$ cat config.mk
export PLATFORM = asap7
export DESIGN_NAME = serial_subtractor
export DESIGN_NICKNAME = d
export VERILOG_FILES = /design/src/rtl/serial_subtractor.sv
export SDC_FILE = /design/constraint.sdc
export NUM_CORES = 1
export LEC_CHECK = 0
export BUFFER_PORTS_ARGS = -buffer_cell BUFx2_ASAP7_75t_R
export CAP_MARGIN = 20
export CORE_MARGIN = 1.2
export CORE_UTILIZATION = 45
export CORNER = BC
export DETAILED_ROUTE_END_ITERATION = 8
export GPL_ROUTABILITY_DRIVEN = 0
export GPL_TIMING_DRIVEN = 0
export PLACE_DENSITY_LB_ADDON = 0.15
export SYNTH_ARGS = -nofsm -noshare
export SYNTH_HDL_FRONTEND = slang
export SYNTH_SLANG_ARGS = --single-unit
$ cat constraint.sdc
# times in ps, capacitances in fF
create_clock -name clk -period 410 [get_ports clk]
set_input_delay 41 -clock clk [delete_from_list [all_inputs] [get_ports clk]]
set_output_delay 41 -clock clk [all_outputs]
set_load 2 [all_outputs]
$ cat src/rtl/serial_subtractor.sv
// Bit-serial unsigned subtractor: one full-subtractor cell plus a registered borrow,
// processing a - b LSB first, one bit per clock, with a start/busy/done handshake.
module serial_subtractor #(
    parameter int WIDTH = 8
) (
    input  logic             clk,
    input  logic             rst_n,
    input  logic             start,
    input  logic [WIDTH-1:0] a,
    input  logic [WIDTH-1:0] b,
    output logic             busy,
    output logic             done,
    output logic [WIDTH-1:0] diff,
    output logic             borrow_out
);
    localparam int CW = $clog2(WIDTH) + 1;

    typedef enum logic [1:0] {IDLE, RUN, DONE} state_t;

    state_t           state_q, state_d;
    logic [WIDTH-1:0] a_sr_q, a_sr_d;
    logic [WIDTH-1:0] b_sr_q, b_sr_d;
    logic [WIDTH-1:0] diff_sr_q, diff_sr_d;
    logic [WIDTH-1:0] diff_q, diff_d;
    logic             brw_q, brw_d;
    logic             borrow_q, borrow_d;
    logic [CW-1:0]    cnt_q, cnt_d;

    logic x, y, bin, d, bnext;

    // Full-subtractor cell on the current LSBs and the carried borrow
    always_comb begin
        x     = a_sr_q[0];
        y     = b_sr_q[0];
        bin   = brw_q;
        d     = x ^ y ^ bin;
        bnext = (~x & y) | (~(x ^ y) & bin);
    end

    always_comb begin
        state_d   = state_q;
        a_sr_d    = a_sr_q;
        b_sr_d    = b_sr_q;
        diff_sr_d = diff_sr_q;
        diff_d    = diff_q;
        brw_d     = brw_q;
        borrow_d  = borrow_q;
        cnt_d     = cnt_q;
        case (state_q)
            IDLE: begin
                if (start) begin
                    a_sr_d  = a;
                    b_sr_d  = b;
                    brw_d   = 1'b0;
                    cnt_d   = '0;
                    state_d = RUN;
                end
            end
            RUN: begin
                diff_sr_d = {d, diff_sr_q[WIDTH-1:1]};
                a_sr_d    = a_sr_q >> 1;
                b_sr_d    = b_sr_q >> 1;
                brw_d     = bnext;
                cnt_d     = cnt_q + CW'(1);
                // Last bit: publish the result directly from the cell output
                if (cnt_q == CW'(WIDTH - 1)) begin
                    state_d  = DONE;
                    diff_d   = {d, diff_sr_q[WIDTH-1:1]};
                    borrow_d = bnext;
                end
            end
            DONE: begin
                state_d = IDLE;
            end
            default: begin
                state_d = IDLE;
            end
        endcase
    end

    always_ff @(posedge clk or negedge rst_n) begin
        if (!rst_n) begin
            state_q   <= IDLE;
            a_sr_q    <= '0;
            b_sr_q    <= '0;
            diff_sr_q <= '0;
            diff_q    <= '0;
            brw_q     <= 1'b0;
            borrow_q  <= 1'b0;
            cnt_q     <= '0;
        end else begin
            state_q   <= state_d;
            a_sr_q    <= a_sr_d;
            b_sr_q    <= b_sr_d;
            diff_sr_q <= diff_sr_d;
            diff_q    <= diff_d;
            brw_q     <= brw_d;
            borrow_q  <= borrow_d;
            cnt_q     <= cnt_d;
        end
    end

    assign busy       = (state_q != IDLE);
    assign done       = (state_q == DONE);
    assign diff       = diff_q;
    assign borrow_out = borrow_q;
endmodule

==> key figures <==
Clock network
  – Post-CTS Setup Bufs: 0
  – TritonCTS Buffers: 5
  – Clock Tree Buf Depth: 2
  – Clock latency on the worst-skew pair: 39 ps
  – Root Buffer: BUFx2
  – TritonCTS Sinks: 39
  – Hold_buf cts: 0
  – CTS tree: built
  – Post-CTS sizing: 0
  – # H-tree levels: 2
  – Clock-pin slew of the registers on the worst-case setup and hold paths: 25 ps

Drt
  – Highest metal used: M5
  – Wire per inst: 1.49 µm
  – Post-route antenna net violation count: 0
  – Routed vias: 1848
  – M2 wire length: 195 µm
  – Drt pass-1 iters: 3
  – M4 Wirelength: roughly 36 µm
  – Drt total wl: 465 µm
  – Starting DRC count in detailed routing: 28
  – M3 WL: 211 µm
  – Vias per cell: 5.92
  – Residual DRC: 0

Power
  – Switching Fraction: 0.368
  – Pwr dens: approximately 22000 nW/µm²
  – Cell leakage power: about 16 nW
  – Total power: roughly 0.76 mW
  – Clk pwr share: 0.122
  – Comb power frac: 0.482
  – Internal power: 0.478 mW
  – Switch Pwr: 0.278 mW
  – Worst IR Drop VDD: 4.71 mV
  – Sequential power share: 0.395

Setup path
  – Kind of critical path: reg -> out
  – Worst path arrival time: 177 ps
  – Max incr delay on CP: roughly 61 ps
  – Crit path max fanout: 10
  – Crit. End Element: output port
  – CP delay by family, top: flip-flops
  – WP buf/inv: 3
  – Slowest CP cell: DFFASRHQNx1
  – Worst setup SP type: flip-flop
  – Required @ worst endpoint: ~370 ps
  – Critical path cell sequence: INVx2 -> BUFx3 -> AND2x2 -> BUFx2

Timing
  – RSZ-0062 raised after global routing: false
  – Rel. slew slack: 0.617
  – Fin crit share: 0.532
  – Min Hold Slack: about 12 ps
  – Setup TNS: 0 ps
  – Final Slew Violations: 0
  – Setup violations, final: 0
  – Period minus WS final: 218 ps
  – Hold Vio Cnt, Final: 0
  – Worst slew pin tran: between 100 and 150 ps
  – Clock skew: approximately 3.5 ps
  – Maximum clock rate: around 4600 MHz

Synth
  – Avg Synthesized Cell Area: 0.155 µm²
  – Cell count after synthesis: 181
  – Synth cell types: 30
  – Sequential share of the synthesized area: 0.527
  – Number of synthesis warnings: 1
  – #FFs+latches synth: 39
  – Syn Std Cell Area: 28.1 µm²
  – Post-synthesis adder-cell area fraction: 0.00727
  – Complex-gate fraction of the synthesized area: 0.218
  – Largest family of logic cells by synthesized area: compound AO/OA/AOI/OAI gates
  – Xor/xnor share of the synthesized area: 0.00571
  – Simple-Gate Fraction of Synth Area: 0.143

Die
  – Die footprint: 106 µm²
  – Initial Utilization: 0.474
  – Top Ports: 30
  – Die height: 10.3 µm
  – Core Region: 59.2 µm²
  – # rows: 28
  – Die width: 10.3 µm

Flow run
  – Max Cap Viol: 0

Cells and area
  – Ant diodes: 0
  – Share of cells above drive strength 1: 0.309
  – Fin area: 34.3 µm²
  – Final #Nets: 275
  – Syn-to-layout area delta: 22.3%

GRT
  – Vias in the first global route: between 1500 and 2000
  – First-pass GRT wire length: 811 µm
  – Grt total ovfl: 0
  – Pin count of the biggest net entering global routing: 40
  – Gr usage total: 0.0572

Worst hold path
  – HP Class: in -> reg

Placed design
  – IO Port Bufs: 29
  – Dpl cell area: 33.5 µm²
  – Post-DP HPWL: ~340 µm

Run status
  – Status: completed
worst paths after layout:
check	start	end	slack, ps	depth (start not counted)
min in group asynchronous	rst_n	cnt_q[2]$_DFFE_PN0P_	22	1
max	state_q[1]$_DFFE_PN0P_	done	192	4
min reg2reg	diff[7]$_DFFE_PN0P_	diff[7]$_DFFE_PN0P_	39	1
max reg2reg	state_q[1]$_DFFE_PN0P_	a_sr_q[0]$_DFFE_PN0P_	232	4
max in group asynchronous	rst_n	a_sr_q[1]$_DFFE_PN0P_	364	1
min	a[7]	a_sr_q[7]$_DFFE_PN0P_	12	2
metal layers:
metal  global-route usage  vias up
M7                      0        -
M6                      0        0
M5                 0.0262        0
M4                 0.0190       22
M3                  0.104       92
M2                  0.133     1028
M1                      -      706
flip-flops by register name, indices dropped and copies added (netlist names):
name        cells
a_sr_q          8
b_sr_q          8
diff            8
diff_sr_q       7
cnt_q           4
state_q         2
bin             1
borrow_out      1
per-stage QoR:
step	utilization	setup WS (ps)	std cells
global placement	0.566	236	304
floorplan	-	250	219
finish	0.580	192	312
global route	0.580	185	312
detailed placement	0.566	236	304
CTS	0.580	191	312
layout by cell type, fill, tap and decap left out, drive strengths merged, types with 2 or more instances in the layout:
cell       Yosys  final
OAI21          2      2
AOI21         20     20
OR3           14     14
NAND2         13     13
INV           31     32
TIEHI          1     39
OA21          10     10
AO21           4      4
DFFASRHQN     39     39
AO22           3      3
AND3           8      8
BUF           10     46
NOR2           3      3
AND2           2      2
OA211         14     14
worst reg2reg max path: stages (launching register included):
cell	delay [ps]
DFFASRHQNx1	60
BUFx2	32
OAI21x1	29
BUFx4f	30
AOI21x1	14
Yosys cell counts:
cell type	n	area share
OA21x2	10	0.036
INVx2	1	0.0021
AND4x2	1	0.0042
NOR2x1	3	0.0094
OR4x1	1	0.0036
TIEHIx1	1	0.0016
AND2x4	1	0.0052
BUFx4f	1	0.0042
XNOR2x2	1	0.0057
OAI21x1	2	0.0083
NAND2x1	13	0.041
AO21x2	1	0.0036
OA211x2	14	0.058
INVx1	29	0.045
OAI22x1	1	0.0052
BUFx3	2	0.0062
AOI21x1	20	0.083
AND2x2	1	0.0031
OR3x1	14	0.044
BUFx12f	1	0.0094
BUFx2	2	0.0052
BUFx6f	4	0.021
AO22x1	3	0.014
FAx1	1	0.0073
NOR3x1	1	0.0057
OR2x2	1	0.0031
AND3x1	8	0.025
DFFASRHQNx1	39	0.53
AO21x1	3	0.0094
INVx6	1	0.0042
kinds of logic after synthesis:
family	after synthesis
buffers and inverters	41
and+or+nand+nor	44
AOI/OAI and AO/OA	54
DFF	39
xor gates and xnor gates	1
other	1
adders and majority gates	1
power by group through the flow:
stage | Sequential [mW] | Combinational [mW] | Clock (mW)
after floorplan | 0.299 | 0.313 | 0
after global placement | 0.304 | 0.363 | 0
after detailed placement | 0.305 | 0.366 | 0
after CTS | 0.300 | 0.367 | 0.0939
after global routing | 0.304 | 0.384 | 0.0977
final | 0.299 | 0.365 | 0.0927
final cells by class:
cell class | instances | area [µm²]
multi-input combinational | 100 | 10.5
tie | 39 | 1.71
inverter | 31 | 1.44
buffer | 10 | 1.28
sequential | 39 | 14.8
clock buffer | 7 | 0.773
timing repair buffer | 29 | 2.11
clock inverter | 1 | 0.0729
tap | 56 | 1.63
fill | 333 | 24.9
(Power assumes the default switching activity.)
